==> config.mk <==
export PLATFORM = asap7
export DESIGN_NAME = fifo_rd_stream
export DESIGN_NICKNAME = d
export VERILOG_FILES = /design/src/rtl/fifo_rd_stream_pkg.sv /design/src/rtl/fifo_rd_stream.sv
export SDC_FILE = /design/constraint.sdc
export NUM_CORES = 1
export LEC_CHECK = 0
export BUFFER_PORTS_ARGS = -buffer_cell BUFx2_ASAP7_75t_R
export CELL_PAD_IN_SITES_DETAIL_PLACEMENT = 1
export CELL_PAD_IN_SITES_GLOBAL_PLACEMENT = 1
export CORE_ASPECT_RATIO = 1.5
export CORE_MARGIN = 3
export CORE_UTILIZATION = 45
export CORNER = WC
export DETAILED_ROUTE_END_ITERATION = 8
export PLACE_DENSITY_LB_ADDON = 0.1
export SETUP_SLACK_MARGIN = 50.0
export SYNTH_ARGS = -nofsm -noshare
export SYNTH_HDL_FRONTEND = slang
export SYNTH_SLANG_ARGS = --single-unit
==> constraint.sdc <==
# times in ps, capacitances in fF
create_clock -name clk -period 390 [get_ports clk]
set_clock_uncertainty 20 [all_clocks]
set_input_delay 78 -clock clk [delete_from_list [all_inputs] [get_ports clk]]
set_output_delay 78 -clock clk [all_outputs]
set_load 1 [all_outputs]
==> src/rtl/fifo_rd_stream_pkg.sv <==
// Shared constants for the FIFO read-side stream adapter: word width,
// output-buffer occupancy encodings and the dequeue credit rule.
package fifo_rd_stream_pkg;

    localparam int STREAM_DATA_WIDTH = 64;
    localparam int BUF_ENTRIES       = 2;

    // Buffer occupancy doubles as the FSM state.
    localparam logic [1:0] OCC_EMPTY = 2'd0;
    localparam logic [1:0] OCC_ONE   = 2'd1;
    localparam logic [1:0] OCC_TWO   = 2'd2;

    // A new dequeue is allowed only if every word already owned, after this
    // cycle's pop, still leaves a free buffer slot for the new word.
    function automatic logic credit_avail(input logic [1:0] occ,
                                          input logic       inflight,
                                          input logic       pop);
        logic [2:0] owned;
        owned = {1'b0, occ} + {2'b00, inflight} - {2'b00, pop};
        return (owned <= 3'd1);
    endfunction

endpackage

==> src/rtl/fifo_rd_stream.sv <==
// Read-side adapter for sync_fifo: absorbs the FIFO's one-cycle read latency
// with a 2-entry buffer and presents the words as a valid/ready stream.
module fifo_rd_stream
    import fifo_rd_stream_pkg::*;
#(
    parameter int DATA_WIDTH = STREAM_DATA_WIDTH
) (
    input  logic                  clk,
    input  logic                  rst_n,
    input  logic                  fifo_is_empty,
    input  logic [DATA_WIDTH-1:0] fifo_rdata,
    output logic                  fifo_dequeue,
    output logic                  out_valid,
    output logic [DATA_WIDTH-1:0] out_data,
    input  logic                  out_ready,
    input  logic                  flush,
    output logic [1:0]            pending
);

    logic [1:0]            occ_reg;
    logic [1:0]            occ_next;
    logic                  inflight_reg;
    logic                  head_reg;
    logic                  tail_reg;
    logic                  pop;
    logic                  capture;
    logic [DATA_WIDTH-1:0] buf_q [BUF_ENTRIES];

    assign out_valid = (occ_reg != OCC_EMPTY) && !flush;
    assign pop       = out_valid && out_ready;
    assign capture   = inflight_reg && !flush;
    assign out_data  = buf_q[head_reg];
    // Occupancy plus in-flight never exceeds 2, so 2 bits cannot wrap.
    assign pending   = occ_reg + {1'b0, inflight_reg};

    // Gating with rst_n keeps the FIFO untouched while the block is held in reset.
    assign fifo_dequeue = rst_n && !fifo_is_empty && !flush
                          && credit_avail(occ_reg, inflight_reg, pop);

    always_comb begin
        occ_next = occ_reg;
        case (occ_reg)
            OCC_EMPTY: begin
                if (capture) begin
                    occ_next = OCC_ONE;
                end
            end
            OCC_ONE: begin
                if (capture && !pop) begin
                    occ_next = OCC_TWO;
                end else if (!capture && pop) begin
                    occ_next = OCC_EMPTY;
                end
            end
            OCC_TWO: begin
                if (pop && !capture) begin
                    occ_next = OCC_ONE;
                end
            end
            default: begin
                occ_next = OCC_EMPTY;
            end
        endcase
    end

    always_ff @(posedge clk or negedge rst_n) begin
        if (!rst_n) begin
            occ_reg      <= OCC_EMPTY;
            inflight_reg <= 1'b0;
            head_reg     <= 1'b0;
            tail_reg     <= 1'b0;
        end else if (flush) begin
            occ_reg      <= OCC_EMPTY;
            inflight_reg <= 1'b0;
            head_reg     <= 1'b0;
            tail_reg     <= 1'b0;
        end else begin
            occ_reg      <= occ_next;
            inflight_reg <= fifo_dequeue;
            if (pop) begin
                head_reg <= ~head_reg;
            end
            if (capture) begin
                tail_reg <= ~tail_reg;
            end
        end
    end

    // Buffer entries survive flush; only the pointers and occupancy are cleared.
    genvar gi;
    generate
        for (gi = 0; gi < BUF_ENTRIES; gi++) begin : g_entry
            logic [DATA_WIDTH-1:0] entry_reg;

            always_ff @(posedge clk or negedge rst_n) begin
                if (!rst_n) begin
                    entry_reg <= '0;
                end else if (capture && (tail_reg == 1'(gi))) begin
                    entry_reg <= fifo_rdata;
                end
            end

            assign buf_q[gi] = entry_reg;
        end
    endgenerate

endmodule

==> results of run 1 <==
-- cells in the mapped netlist, types with 2 or more instances --
master / count
DFFASRHQNx1: 133
OR3x1: 2
NOR2x1: 65
BUFx12f: 12
AO32x1: 2
AND3x1: 2
BUFx6f: 3
AO21x2: 15
BUFx2: 24
BUFx3: 7
AND2x2: 67
NAND2x1: 65
OA21x2: 67
INVx1: 69
XOR2x2: 3
AO21x1: 116
-- final timing paths --
kind                                     startpoint                       end  slack [ps]  depth (start not counted)
hold / removal                                rst_n                occ_reg[0]          -2                          3
hold reg to reg            g_entry[0].entry_reg[42]  g_entry[0].entry_reg[42]          94                          2
setup reg to reg                       inflight_reg  g_entry[1].entry_reg[57]         -90                          8
setup / recovery                           head_reg              out_data[14]        -139                          5
min in group clk                     fifo_rdata[42]  g_entry[0].entry_reg[42]          16                          4
max in group asynchronous                     rst_n  g_entry[1].entry_reg[25]         239                          3
-- metal layers --
layer  global-route usage [%]  vias up  share of wire, %
M1                          -     2923                 -
M2                      16.18     4962                30
M3                      20.98      704                54
M4                      4.027      127                12
M5                      2.715        0               4.7
M6                          0        0                 0
M7                          0        -                 0
-- where the power goes --
group / leakage, nW / internal [mW] / switching, mW / total, mW
combinational: 1830 / 0.240 / 0.155 / 0.397
sequential: 288 / 0.324 / 0.0570 / 0.381
clock: 91.9 / 0.182 / 0.125 / 0.307
-- timing repair --
action,CTS,global route
pin swaps,20,34
gates resized for setup,244,147
setup buffers,33,12
hold buffers,130,0
cloned,31,11
endpoints found under the hold margin,172,0
setup endpoints to repair,199,200
-- logic make-up (layout without fill, tap and decap cells) --
family	count (synthesis)	in the layout	share of synthesized area, %
AO/OA/AOI/OAI	202	202	19.59
buffers and inverters	116	477	9.328
XOR/XNOR	4	4	0.6620
AND/OR/NAND/NOR	203	205	18.35
other	1	133	0.04513
flip-flops	133	133	52.02
-- worst max-delay path, stage by stage (launching register included) --
cell         delay (ps)
DFFASRHQNx1         110
BUFx3                54
BUFx8                49
NAND2x1              24
OA21x2               37
BUFx2                30
-- through the flow --
stage               util (%)  setup TNS, ps
CTS                    68.99         -12804
floorplan                  -              0
finish                 74.02         -17854
detailed placement     54.47        -0.3410
global route           74.02         -19491
global placement       54.47              0
-- cell type report --
type	instances	area (um2)
fill	1553	54.41
sequential	133	50.42
multi-input combinational	411	45.29
timing repair buffer	379	41.90
tie	133	5.817
clock buffer	25	4.418
tap	130	3.791
inverter	70	3.164
clock inverter	3	0.2333
==> out/metrics.json, run 1 <==
{
  "die-area_um2": 431.1,
  "cts.htree.levels": 4,
  "final-max-slew-violation-count": 0,
  "vias": 8716,
  "fmax_mhz": 1891,
  "tightest_slew_ps": 269.7,
  "hold_path_class": "input port to asynchronous set/reset pin",
  "postRouteWirelength_mm": 3.938,
  "cp-end-kind": "output pin",
  "synth.distinct_cells": 23,
  "fp.dieH_um": 23.97,
  "synth-warning-count": 1,
  "outcome": "complete, but fails checks",
  "clock_latency_of_the_later_clocked_register_in_the_worst_skew_pair_ps": 126,
  "synth_cells": 659,
  "maxCapViolCount": 0,
  "largest_register_ffs": 128,
  "antenna_cells": 0,
  "static-leakage-power_nw": 2213,
  "placementRows": 65,
  "power.density_nw_per_um2": 7001,
  "die-width_um": 17.98,
  "gp_routability_congestion": 0.5366,
  "wl_m2_mm": 1.168,
  "grt_pass1_wl_mm": 4.882,
  "clkSinkCount": 133,
  "layout.cell_area.non_filler_um2": 155.0,
  "route.detailed.drc": 0,
  "fraction_of_layout_instances_using_a_drive_strength_above_1_pct": 54.68,
  "post-synth-top-area-fraction_pct": 52.02,
  "clockBufferDepth": 2,
  "globalRoute.totalOverflow": 0,
  "ant_nets": 0,
  "synth-main-ff-cell": "DFFASRHQNx1",
  "placement.io_buffers": 136,
  "syn2layout_area_growth_pct": 59.97,
  "fp.coreArea_um2": 209.4,
  "crit_type": "flip-flop to output pin",
  "worst_ep_arrival_time_ps": 431,
  "failed_checks": "negative hold slack, negative setup slack",
  "power.total_mw": 1.085,
  "ir_drop_mv": 2.620,
  "count_of_non_filler_cells_in_the_finished_layout": 1284,
  "synth_sequential_area_ratio_pct": 52.02,
  "finalWorstSetupSlack_ps": -138.9,
  "firstDrtPassIters": 4,
  "critPathRequiredTime_ps": 292,
  "whs_ps": -1.747,
  "clock_tree_from_tritoncts": "built",
  "detailedPlace.worstSlack_ps": -0.3410,
  "finalCritPeriodShare_pct": 135.6,
  "slew_headroom_pct": 15.72,
  "rsz0062_at_grt": "true",
  "hold_viol_final": 3,
  "detail_route.vias_per_cell": 6.788,
  "dr_wl_m4_um": 460,
  "fin_crit_ps": 528.9,
  "grt_util_all_layers_pct": 9.121,
  "ys_seq_elements": 133,
  "layout.cells.most_common": "BUFx2",
  "number_of_global_route_vias_before_repair": 8213,
  "detailroute.wirelength.m3_mm": 2.126,
  "start_kind": "flip-flop",
  "grt_start_max_net_pins": 79,
  "setup_violations": 198,
  "clk_root_buffer_cell": "BUFx4",
  "path_clk_slew_ps": 23,
  "post_drt_wl_per_cell_um": 3.067,
  "dp_hpwl_mm": 1.792,
  "start_util_pct": 46.27,
  "leading_area_contributor_after_synthesis": "DFFASRHQNx1",
  "crit_path_max_fanout": 5,
  "design.final.nets": 1214,
  "numCtsBuffers": 17,
  "syn_area_um2": 96.91,
  "place_area_um2": 114.1,
  "place.detailed.instances": 1039,
  "synth_area_per_cell_um2": 0.1471,
  "yosys-top-cells-area": "DFFASRHQNx1 (52%), AO21x1 (10%), OA21x2 (7.1%)",
  "postSynth.asyncResetShare_pct": 100.0,
  "most_used_cells_in_the_layout_excluding_fill_and_tap_cells": "BUFx2 (235), DFFASRHQNx1 (133), TIEHIx1 (133)",
  "drtIter0Drc": 209,
  "ios": 137
}
No activity file was read; power rests on OpenSTA's default activity.
==> inputs of run 2 (changes only) <==
--- a/config.mk
+++ b/config.mk
@@ -6,6 +6,7 @@
 export NUM_CORES = 1
 export LEC_CHECK = 0
 export BUFFER_PORTS_ARGS = -buffer_cell BUFx2_ASAP7_75t_R
+export CAP_MARGIN = 20
 export CELL_PAD_IN_SITES_DETAIL_PLACEMENT = 1
 export CELL_PAD_IN_SITES_GLOBAL_PLACEMENT = 1
 export CORE_ASPECT_RATIO = 1.5
==> constraint.sdc (replaced) <==
# times in ps, capacitances in fF
create_clock -name clk -period 390 [get_ports clk]
set_clock_uncertainty 20 [all_clocks]
set_input_delay 0 -clock clk [delete_from_list [all_inputs] [get_ports clk]]
set_output_delay 0 -clock clk [all_outputs]
set_load 1 [all_outputs]
==> run 2 against run 1 <==
Compared with the run above:
- the flow now stops in global routing (5_1_grt)
- synthesized cell count unchanged
- area after synthesis unchanged
==> out/metrics.json, run 2 <==
{
  "dp_hpwl": {"value": 1.760, "unit": "mm", "change": "-1.8%"},
  "fp.dieH": {"value": 23.97, "unit": "um", "change": "unchanged"},
  "leading_area_contributor_after_synthesis": "DFFASRHQNx1",
  "synth_sequential_area_ratio": {"value": 52.02, "unit": "%", "change": "unchanged"},
  "die-width": {"value": 17.98, "unit": "um", "change": "unchanged"},
  "postSynth.asyncResetShare": {"value": 100.0, "unit": "%", "change": "unchanged"},
  "error": "[ERROR DPL-0033] detailed placement checks failed during check placement.",
  "synth_area_per_cell": {"value": 0.1471, "unit": "um2", "change": "unchanged"},
  "synthTopCellsByCount": "DFFASRHQNx1 (133), AO21x1 (116), INVx1 (69), AND2x2 (67), OA21x2 (67)",
  "synth-main-ff-cell": "DFFASRHQNx1",
  "cts.htree.levels": {"value": 4, "change": "unchanged"},
  "flow.stopped_at": "global routing (5_1_grt)",
  "most_repeated_cell_in_the_gate_level_netlist_after_synthesis": "DFFASRHQNx1",
  "numCtsBuffers": {"value": 17, "change": "unchanged"},
  "yosys-top-cells-area": "DFFASRHQNx1 (52%), AO21x1 (10%), OA21x2 (7.1%)",
  "clkSinkCount": {"value": 133, "change": "unchanged"},
  "placement.io_buffers": {"value": 136, "change": "unchanged"},
  "outcome": "stopped before the end",
  "placementRows": {"value": 65, "change": "unchanged"},
  "start_util": {"value": 46.27, "unit": "%", "change": "unchanged"},
  "syn_area": {"value": 96.91, "unit": "um2", "change": "unchanged"},
  "ys_seq_elements": {"value": 133, "change": "unchanged"},
  "ios": {"value": 137, "change": "unchanged"},
  "post-synth-top-area-fraction": {"value": 52.02, "unit": "%", "change": "unchanged"},
  "worstEpCategory": "output port",
  "synth.distinct_cells": {"value": 23, "change": "unchanged"},
  "grt_start_max_net_pins": 75,
  "clk_root_buffer_cell": "BUFx4",
  "place_area": {"value": 113.0, "unit": "um2", "change": "-0.96%"},
  "clockBufferDepth": {"value": 2, "change": "unchanged"},
  "synth_cells": {"value": 659, "change": "unchanged"},
  "grt_worst_setup_endpoint": "out_data[40]",
  "synth-warning-count": {"value": 1, "change": "unchanged"},
  "gp_routability_congestion": {"value": 0.5264, "change": "-1.9%"}
}
run 2: per-stage QoR:
step	setup WS [ps]	TNS (ps)	cells
after CTS	-47.08	-2637	1338
after detailed placement	37.04	0	1032
after global placement	39.45	0	1032
after floorplan	43.90	0	791
run 2: repair_timing:
action                                  4_1_cts
endpoints found under the hold margin       266
setup buffers                                27
cloned                                       22
hold buffers                                225
endpoints found under the setup margin      187
resized for setup                           170
pin swaps                                    20
run 2: logic make-up after synthesis:
kind of cell | after synthesis | share of synthesized area (%)
other | 1 | 0.04513
DFF | 133 | 52.02
xor gates and xnor gates | 4 | 0.6620
buffers and inverters | 116 | 9.328
AOI/OAI and AO/OA | 202 | 19.59
and+or+nand+nor | 203 | 18.35
==> inputs of run 3 (changes only) <==
==> config.mk (replaced) <==
export PLATFORM = asap7
export DESIGN_NAME = fifo_rd_stream
export DESIGN_NICKNAME = d
export VERILOG_FILES = /design/src/rtl/fifo_rd_stream_pkg.sv /design/src/rtl/fifo_rd_stream.sv
export SDC_FILE = /design/constraint.sdc
export NUM_CORES = 1
export LEC_CHECK = 0
export BUFFER_PORTS_ARGS = -buffer_cell BUFx2_ASAP7_75t_R
export CAP_MARGIN = 20
export CORE_MARGIN = 3
export CORE_UTILIZATION = 32
export CORNER = WC
export DETAILED_ROUTE_END_ITERATION = 8
export PLACE_DENSITY_LB_ADDON = 0.15
export SYNTH_ARGS = -nofsm -noshare
export SYNTH_HDL_FRONTEND = slang
export SYNTH_SLANG_ARGS = --single-unit
==> run 3 against run 2 <==
Compared with the run above:
- the flow now finishes, with violations (negative setup slack)
==> out/metrics.json, run 3 (synthesis gave the netlist of run 1 again) <==
{
  "outcome": "complete, but fails checks",
  "failed_checks": "negative setup slack",
  "clk_root_buffer_cell": "BUFx4",
  "critPathRequiredTime_ps": 370,
  "utilization_pct": 52.17,
  "worst_ep_arrival_time_ps": 420,
  "design.final.nets": 1370,
  "post_drt_wl_per_cell_um": 1.887,
  "layout.filler_cells": 1540,
  "grt_util_all_layers_pct": 5.593,
  "grt_pass1_wl_mm": 3.949,
  "dp_hpwl": {"value": 1.627, "unit": "mm", "change": "-7.5%"},
  "syn2layout_area_growth_pct": 58.72,
  "globalRoute.totalOverflow": 0,
  "path_clk_slew_ps": 24,
  "finalCritPeriodShare_pct": 112.8,
  "route.detailed.drc": 0,
  "fp.coreArea_um2": 294.9,
  "fp.dieH": {"value": 23.40, "unit": "um", "change": "-2.4%"},
  "gp_routability_congestion": {"value": 0.5151, "change": "-2.1%"},
  "layout.area.seq_um2": 50.42,
  "crit_type": "flip-flop to output pin",
  "detailedPlace.worstSlack": {"value": 20.90, "unit": "ps", "change": "-16.14 ps"},
  "cp-end-kind": "output pin",
  "postRouteWirelength_mm": 2.715,
  "rsz0062_at_grt": "true",
  "number_of_global_route_vias_before_repair": 7333,
  "cts.htree.levels": {"value": 4, "change": "unchanged"},
  "maxCapViolCount": 0,
  "ios": {"value": 137, "change": "unchanged"},
  "clkSinkCount": {"value": 133, "change": "unchanged"},
  "largest_register_ffs": 128,
  "place.detailed.instances": {"value": 1033, "change": "+0.097%"},
  "crit_path_max_fanout": 15,
  "hold_path_class": "input port to asynchronous set/reset pin",
  "hold_viol_final": 0,
  "final-max-slew-violation-count": 0,
  "static-leakage-power_nw": 1816,
  "clockBufferDepth": {"value": 2, "change": "unchanged"},
  "most_used_cells_in_the_layout_excluding_fill_and_tap_cells": "BUFx2 (447), DFFASRHQNx1 (133), TIEHIx1 (133)",
  "clock_latency_of_the_later_clocked_register_in_the_worst_skew_pair_ps": 123,
  "count_of_non_filler_cells_in_the_finished_layout": 1439,
  "fmax_mhz": 2274,
  "start_util": {"value": 32.87, "unit": "%", "change": "-13 points"},
  "vias": 8247,
  "layout.cells.most_common": "BUFx2",
  "finalWorstSetupSlack_ps": -49.81,
  "drtIter0Drc": 114,
  "fraction_of_layout_instances_using_a_drive_strength_above_1_pct": 57.50,
  "tightest_slew_ps": 221.8,
  "antenna_cells": 0,
  "detail_route.vias_per_cell": 5.731,
  "firstDrtPassIters": 4,
  "power.density_nw_per_um2": 6862,
  "die-width": {"value": 23.40, "unit": "um", "change": "+30%"},
  "fin_crit_ps": 439.8,
  "ant_nets": 0,
  "slew_headroom_pct": 30.68,
  "multi_input_combinational_cell_area_um2": 39.38,
  "ir_drop_mv": 2.299,
  "setup_violations": 66,
  "numCtsBuffers": {"value": 17, "change": "unchanged"},
  "clock_tree_from_tritoncts": "built",
  "placementRows": {"value": 63, "change": "-3.1%"},
  "start_kind": "flip-flop",
  "placement.io_buffers": {"value": 136, "change": "unchanged"},
  "grt_start_max_net_pins": 64,
  "whs_ps": 13.41,
  "die-area_um2": 547.7
}
run 3: layer usage:
| layer | track usage [%] | wire [um] | vias up |
|---|---|---|---|
| M2 | 11.82 | 1041 | 4558 |
| M5 | 2.439 | 160 | 2 |
| M4 | 2.506 | 246 | 104 |
| M6 | 0 | 0 | 0 |
| M1 | - | - | 3234 |
| M7 | 0 | 0 | - |
| M3 | 10.67 | 1266 | 349 |
run 3: repair_timing:
item / CTS / global route
endpoints found under the setup margin: 67 / 136
hold buffers: 217 / 124
pin swaps: 9 / 12
resized for setup: 101 / 61
hold endpoints to repair: 266 / 67
setup buffers: 9 / 13
cloned: 7 / 6
run 3: power by group:
group          switching [mW]  leakage (nW)  internal [mW]
clock                   0.141           100          0.178
combinational           0.133          1430          0.234
sequential             0.0439           288          0.323
total                   0.318          1820          0.735
run 3: final timing paths:
kind | endpoint | depth (start not counted) | startpoint | slack, ps
min in group clk | g_entry[0].entry_reg[5] | 7 | fifo_rdata[5] | 17
setup / recovery | out_data[35] | 5 | head_reg | -50
setup reg to reg | g_entry[0].entry_reg[3] | 7 | inflight_reg | 12
hold / removal | occ_reg[1] | 7 | rst_n | 13
hold reg to reg | g_entry[1].entry_reg[57] | 2 | g_entry[1].entry_reg[57] | 84
max in group asynchronous | g_entry[0].entry_reg[24] | 7 | rst_n | 230
run 3: critical path, stage by stage (launching register included):
cell and delay (ps):
DFFASRHQNx1 100, BUFx3 51, BUFx6f 38, BUFx12f 35, OA21x2 37, BUFx2 31
run 3: cell type report:
| class | count | share of cell area [%] |
|---|---|---|
| flip-flops and latches | 133 | 32.78 |
| repair buffers | 537 | 29.89 |
| inverters | 70 | 2.009 |
| well taps | 126 | 2.389 |
| clock inverters | 11 | 0.9858 |
| tie cells | 133 | 3.782 |
| clock buffers | 20 | 2.569 |
| multi-input cells | 409 | 25.60 |
run 3: stage by stage:
| step | total power [mW] | setup TNS [ps] | area (um2) |
|---|---|---|---|
| detailed placement | 0.6552 | 0 | 113.3 |
| global placement | 0.6550 | 0 | 113.3 |
| CTS | 1.035 | -2478 | 139.7 |
| global route | 1.101 | -3850 | 153.8 |
| finish | 1.056 | -2612 | 153.8 |
| floorplan | 0.5685 | 0 | 102.7 |
==> inputs of run 4 (changes only) <==
==> constraint.sdc (replaced) <==
# times in ps, capacitances in fF
create_clock -name clk -period 390 [get_ports clk]
set_clock_uncertainty 20 [all_clocks]
set_input_delay 78 -clock clk [delete_from_list [all_inputs] [get_ports clk]]
set_output_delay 78 -clock clk [all_outputs]
set_load 1 [all_outputs]
==> run 4 against run 3 <==
Compared with the run above:
- the run still ends with negative setup slack unresolved
- sequential share of layout area is 1.2 points higher
- critical path type unchanged
- count of clock-buffer cells in the layout is 5 higher
- flip-flop and latch count stayed put
- total power is 0.66% lower
- die area stayed put
- critical path depth is 1 higher
- largest cell class unchanged
- wire length is 0.59% lower
- core utilization is 1.8 points lower
- clock power hardly changed
- via count is 9.9% lower
==> out/metrics.json, run 4 (synthesis gave the netlist of run 1 again) <==
{
  "slew_headroom": {"value": 10.63, "unit": "%", "change": "-20 points"},
  "crit_path_max_fanout": {"value": 8, "change": "-7"},
  "dp_hpwl": {"value": 1.652, "unit": "mm", "change": "+1.5%"},
  "clock_tree_from_tritoncts": "built",
  "hold_viol_final": {"value": 0, "change": "unchanged"},
  "vias": {"value": 7432, "change": "-9.9%"},
  "postRouteWirelength": {"value": 2.699, "unit": "mm", "change": "-0.59%"},
  "most_used_cells_in_the_layout_excluding_fill_and_tap_cells": "BUFx2 (243), DFFASRHQNx1 (133), TIEHIx1 (133)",
  "rsz0062_at_grt": "true",
  "placementRows": {"value": 63, "change": "unchanged"},
  "cellInternalPower": {"value": 742.6, "unit": "uW", "change": "+1.0%"},
  "fin_crit": {"value": 513.4, "unit": "ps", "change": "+73.59 ps"},
  "design.final.nets": {"value": 1188, "change": "-13%"},
  "place.detailed.instances": {"value": 1042, "change": "+0.87%"},
  "layout.filler_cells": {"value": 1566, "change": "+1.7%"},
  "placement.io_buffers": {"value": 136, "change": "unchanged"},
  "critical_path.most_common_cell": "BUFx12f",
  "drtIter0Drc": {"value": 127, "change": "+11%"},
  "worst_ep_arrival_time": {"value": 415, "unit": "ps", "change": "-4 ps"},
  "dr_wl_m4": {"value": 267, "unit": "um", "change": "+8.5%"},
  "detailroute.wirelength.m3": {"value": 1.249, "unit": "mm", "change": "-1.3%"},
  "antenna_cells": {"value": 0, "change": "unchanged"},
  "ir_drop": {"value": 2.806, "unit": "mV", "change": "+22%"},
  "cp_top_family": "buffers and inverters",
  "ios": {"value": 137, "change": "unchanged"},
  "cp-end-kind": "output pin",
  "wl_m2": {"value": 1.051, "unit": "mm", "change": "+0.96%"},
  "finalCritPeriodShare": {"value": 131.6, "unit": "%", "change": "+19 points"},
  "critical-path-max-stage-delay": {"value": 99, "unit": "ps", "change": "about the same"},
  "clkSinkCount": {"value": 133, "change": "unchanged"},
  "path_clk_slew": {"value": 25, "unit": "ps", "change": "about the same"},
  "p_sw": {"value": 304.0, "unit": "uW", "change": "-4.5%"},
  "switching_share": {"value": 28.99, "unit": "%", "change": "-1.2 points"},
  "gp_routability_congestion": {"value": 0.5215, "change": "+1.2%"},
  "detail_route.vias_per_cell": {"value": 5.912, "change": "+3.2%"},
  "globalRoute.totalOverflow": {"value": 0, "change": "unchanged"},
  "outcome": "complete, but fails checks",
  "share_clk_of_total_power": {"value": 30.3, "unit": "%", "change": "about the same"},
  "start_kind": "flip-flop",
  "clockBufferDepth": {"value": 2, "change": "unchanged"},
  "setup_violations": {"value": 164, "change": "+150%"},
  "numCtsBuffers": {"value": 17, "change": "unchanged"},
  "die-area": {"value": 547.7, "unit": "um2", "change": "unchanged"},
  "crit_path_cell_trace": "BUFx6f > BUFx12f > BUFx12f > NAND2x2 > OA21x2 > BUFx3",
  "post_drt_wl_per_cell": {"value": 2.147, "unit": "um", "change": "+14%"},
  "finalWorstSetupSlack": {"value": -123.4, "unit": "ps", "change": "-73.59 ps"},
  "finalSetupTns": {"value": -9420, "unit": "ps", "change": "-6808 ps"},
  "tightest_slew": {"value": 286.0, "unit": "ps", "change": "+64.15 ps"},
  "hold_path_class": "input port to flip-flop",
  "die-width": {"value": 23.40, "unit": "um", "change": "unchanged"},
  "clk_root_buffer_cell": "BUFx4",
  "power.total": {"value": 1.049, "unit": "mW", "change": "-0.66%"},
  "firstDrtPassIters": {"value": 4, "change": "unchanged"},
  "crit_type": "flip-flop to output pin",
  "route.detailed.drc": {"value": 0, "change": "unchanged"},
  "grt_start_max_net_pins": {"value": 70, "change": "+9.4%"},
  "final-max-slew-violation-count": {"value": 0, "change": "unchanged"},
  "number_of_global_route_vias_before_repair": {"value": 6768, "change": "-7.7%"},
  "maxCapViolCount": {"value": 0, "change": "unchanged"},
  "p_comb_share": {"value": 34.4, "unit": "%", "change": "-0.5 points"},
  "fp.coreArea": {"value": 294.9, "unit": "um2", "change": "unchanged"},
  "cts.htree.levels": {"value": 4, "change": "unchanged"},
  "grt_util_all_layers": {"value": 5.358, "unit": "%", "change": "-0.24 points"},
  "clock_latency_of_the_later_clocked_register_in_the_worst_skew_pair": {"value": 125, "unit": "ps", "change": "about the same"},
  "static-leakage-power": {"value": 1995, "unit": "nW", "change": "+9.8%"},
  "critical_path_buf_inv_count": {"value": 4, "change": "unchanged"},
  "failed_checks": "negative setup slack",
  "slowest_stage": "DFFASRHQNx1",
  "fraction_of_layout_instances_using_a_drive_strength_above_1": {"value": 51.46, "unit": "%", "change": "-6.0 points"},
  "fp.dieH": {"value": 23.40, "unit": "um", "change": "unchanged"},
  "largest_register_ffs": {"value": 128, "change": "unchanged"},
  "ant_nets": {"value": 0, "change": "unchanged"},
  "start_util": {"value": 32.87, "unit": "%", "change": "unchanged"},
  "count_of_non_filler_cells_in_the_finished_layout": {"value": 1257, "change": "-13%"},
  "syn2layout_area_growth_pct": 53.33,
  "seqPwrFrac": {"value": 35.3, "unit": "%", "change": "+0.5 points"},
  "fmax": {"value": 1948, "unit": "MHz", "change": "-14%"},
  "layout.cells.most_common": "BUFx2",
  "power.density": {"value": 7057, "unit": "nW/um2", "change": "+2.8%"},
  "grt_pass1_wl": {"value": 3.733, "unit": "mm", "change": "-5.5%"},
  "critPathRequiredTime": {"value": 292, "unit": "ps", "change": "-78 ps"}
}
==> run 4: cell types whose count changed in the layout (fill, tap and decap cells not counted), moves of 3 or more <==
cell / change
INVx5: -3
NOR2x1: -14
NOR2x2: +14
AND2x4: +47
NAND2x2: -7
BUFx12f: +29
BUFx6f: +10
AND2x2: -47
NAND2x1: +7
BUFx10: -4
BUFx3: -4
BUFx2: -204
==> run 4: path summary, 6_finish.rpt <==
path	start	endpoint	slack (ps)	cells after the start
min in group asynchronous	rst_n	occ_reg[1]	18	5
worst min-delay path	fifo_rdata[3]	g_entry[1].entry_reg[3]	15	4
max in group asynchronous	rst_n	g_entry[1].entry_reg[28]	195	5
worst max-delay path	head_reg	out_data[21]	-123	6
worst min register to register	g_entry[1].entry_reg[57]	g_entry[1].entry_reg[57]	90	2
worst max register to register	inflight_reg	g_entry[1].entry_reg[57]	-35	8
==> run 4: worst register-to-register path, delay by kind of cell, from the launching register on <==
family / cells / stage delay (ps)
buf+inv: 5 / 167
flops: 1 / 92
simple gates: 2 / 79
compound gates: 1 / 34
==> run 4: through the flow <==
stage / hold slack [ps] / setup slack [ps] / cell area (um2) / util, %
3_3_place_gp: 55.29 / 9.746 / 114.2 / 38.73
3_5_place_dp: 55.83 / 8.709 / 114.2 / 38.73
2_1_floorplan: 29.75 / 28.22 / 102.7 / -
4_1_cts: 11.13 / -127.5 / 135.2 / 45.86
6_report: 14.59 / -123.4 / 148.6 / 50.40
5_1_grt: 4.865 / -143.9 / 148.6 / 50.40
==> run 4: area by class of cell <==
type	count	area, um2	area share (%)
sequential	133	50.42	33.93
multi-input combinational	409	42.66	28.71
timing repair buffer	355	37.85	25.47
tie	133	5.817	3.915
clock buffer	25	4.520	3.042
tap	126	3.674	2.473
inverter	70	3.164	2.129
clock inverter	6	0.4957	0.3336
==> run 4: per-layer routing <==
| layer | part of all wire (%) | GRT usage [%] | vias to the layer above |
|---|---|---|---|
| M7 | 0 | 0 | - |
| M6 | 0 | 0 | 0 |
| M5 | 4.9 | 2.153 | 0 |
| M4 | 9.9 | 2.813 | 94 |
| M3 | 46 | 9.947 | 320 |
| M2 | 39 | 11.43 | 4148 |
| M1 | - | - | 2870 |
==> run 4: timing repair <==
| action | in CTS | in global routing |
|---|---|---|
| cloned | 6 | 20 |
| hold buffers | 134 | 0 |
| setup buffers | 12 | 12 |
| endpoints found under the hold margin | 139 | 0 |
| setup endpoints to repair | 68 | 190 |
| gates resized for setup | 123 | 181 |
| pin swaps | 2 | 29 |
==> run 4: power by group through the flow <==
| stage | clock (mW) | sequential (mW) | combinational (mW) |
|---|---|---|---|
| after CTS | 0.325 | 0.366 | 0.332 |
| after global placement | 0 | 0.368 | 0.288 |
| after floorplan | 0 | 0.363 | 0.206 |
| final | 0.318 | 0.370 | 0.361 |
| after detailed placement | 0 | 0.368 | 0.289 |
| after global routing | 0.336 | 0.374 | 0.383 |
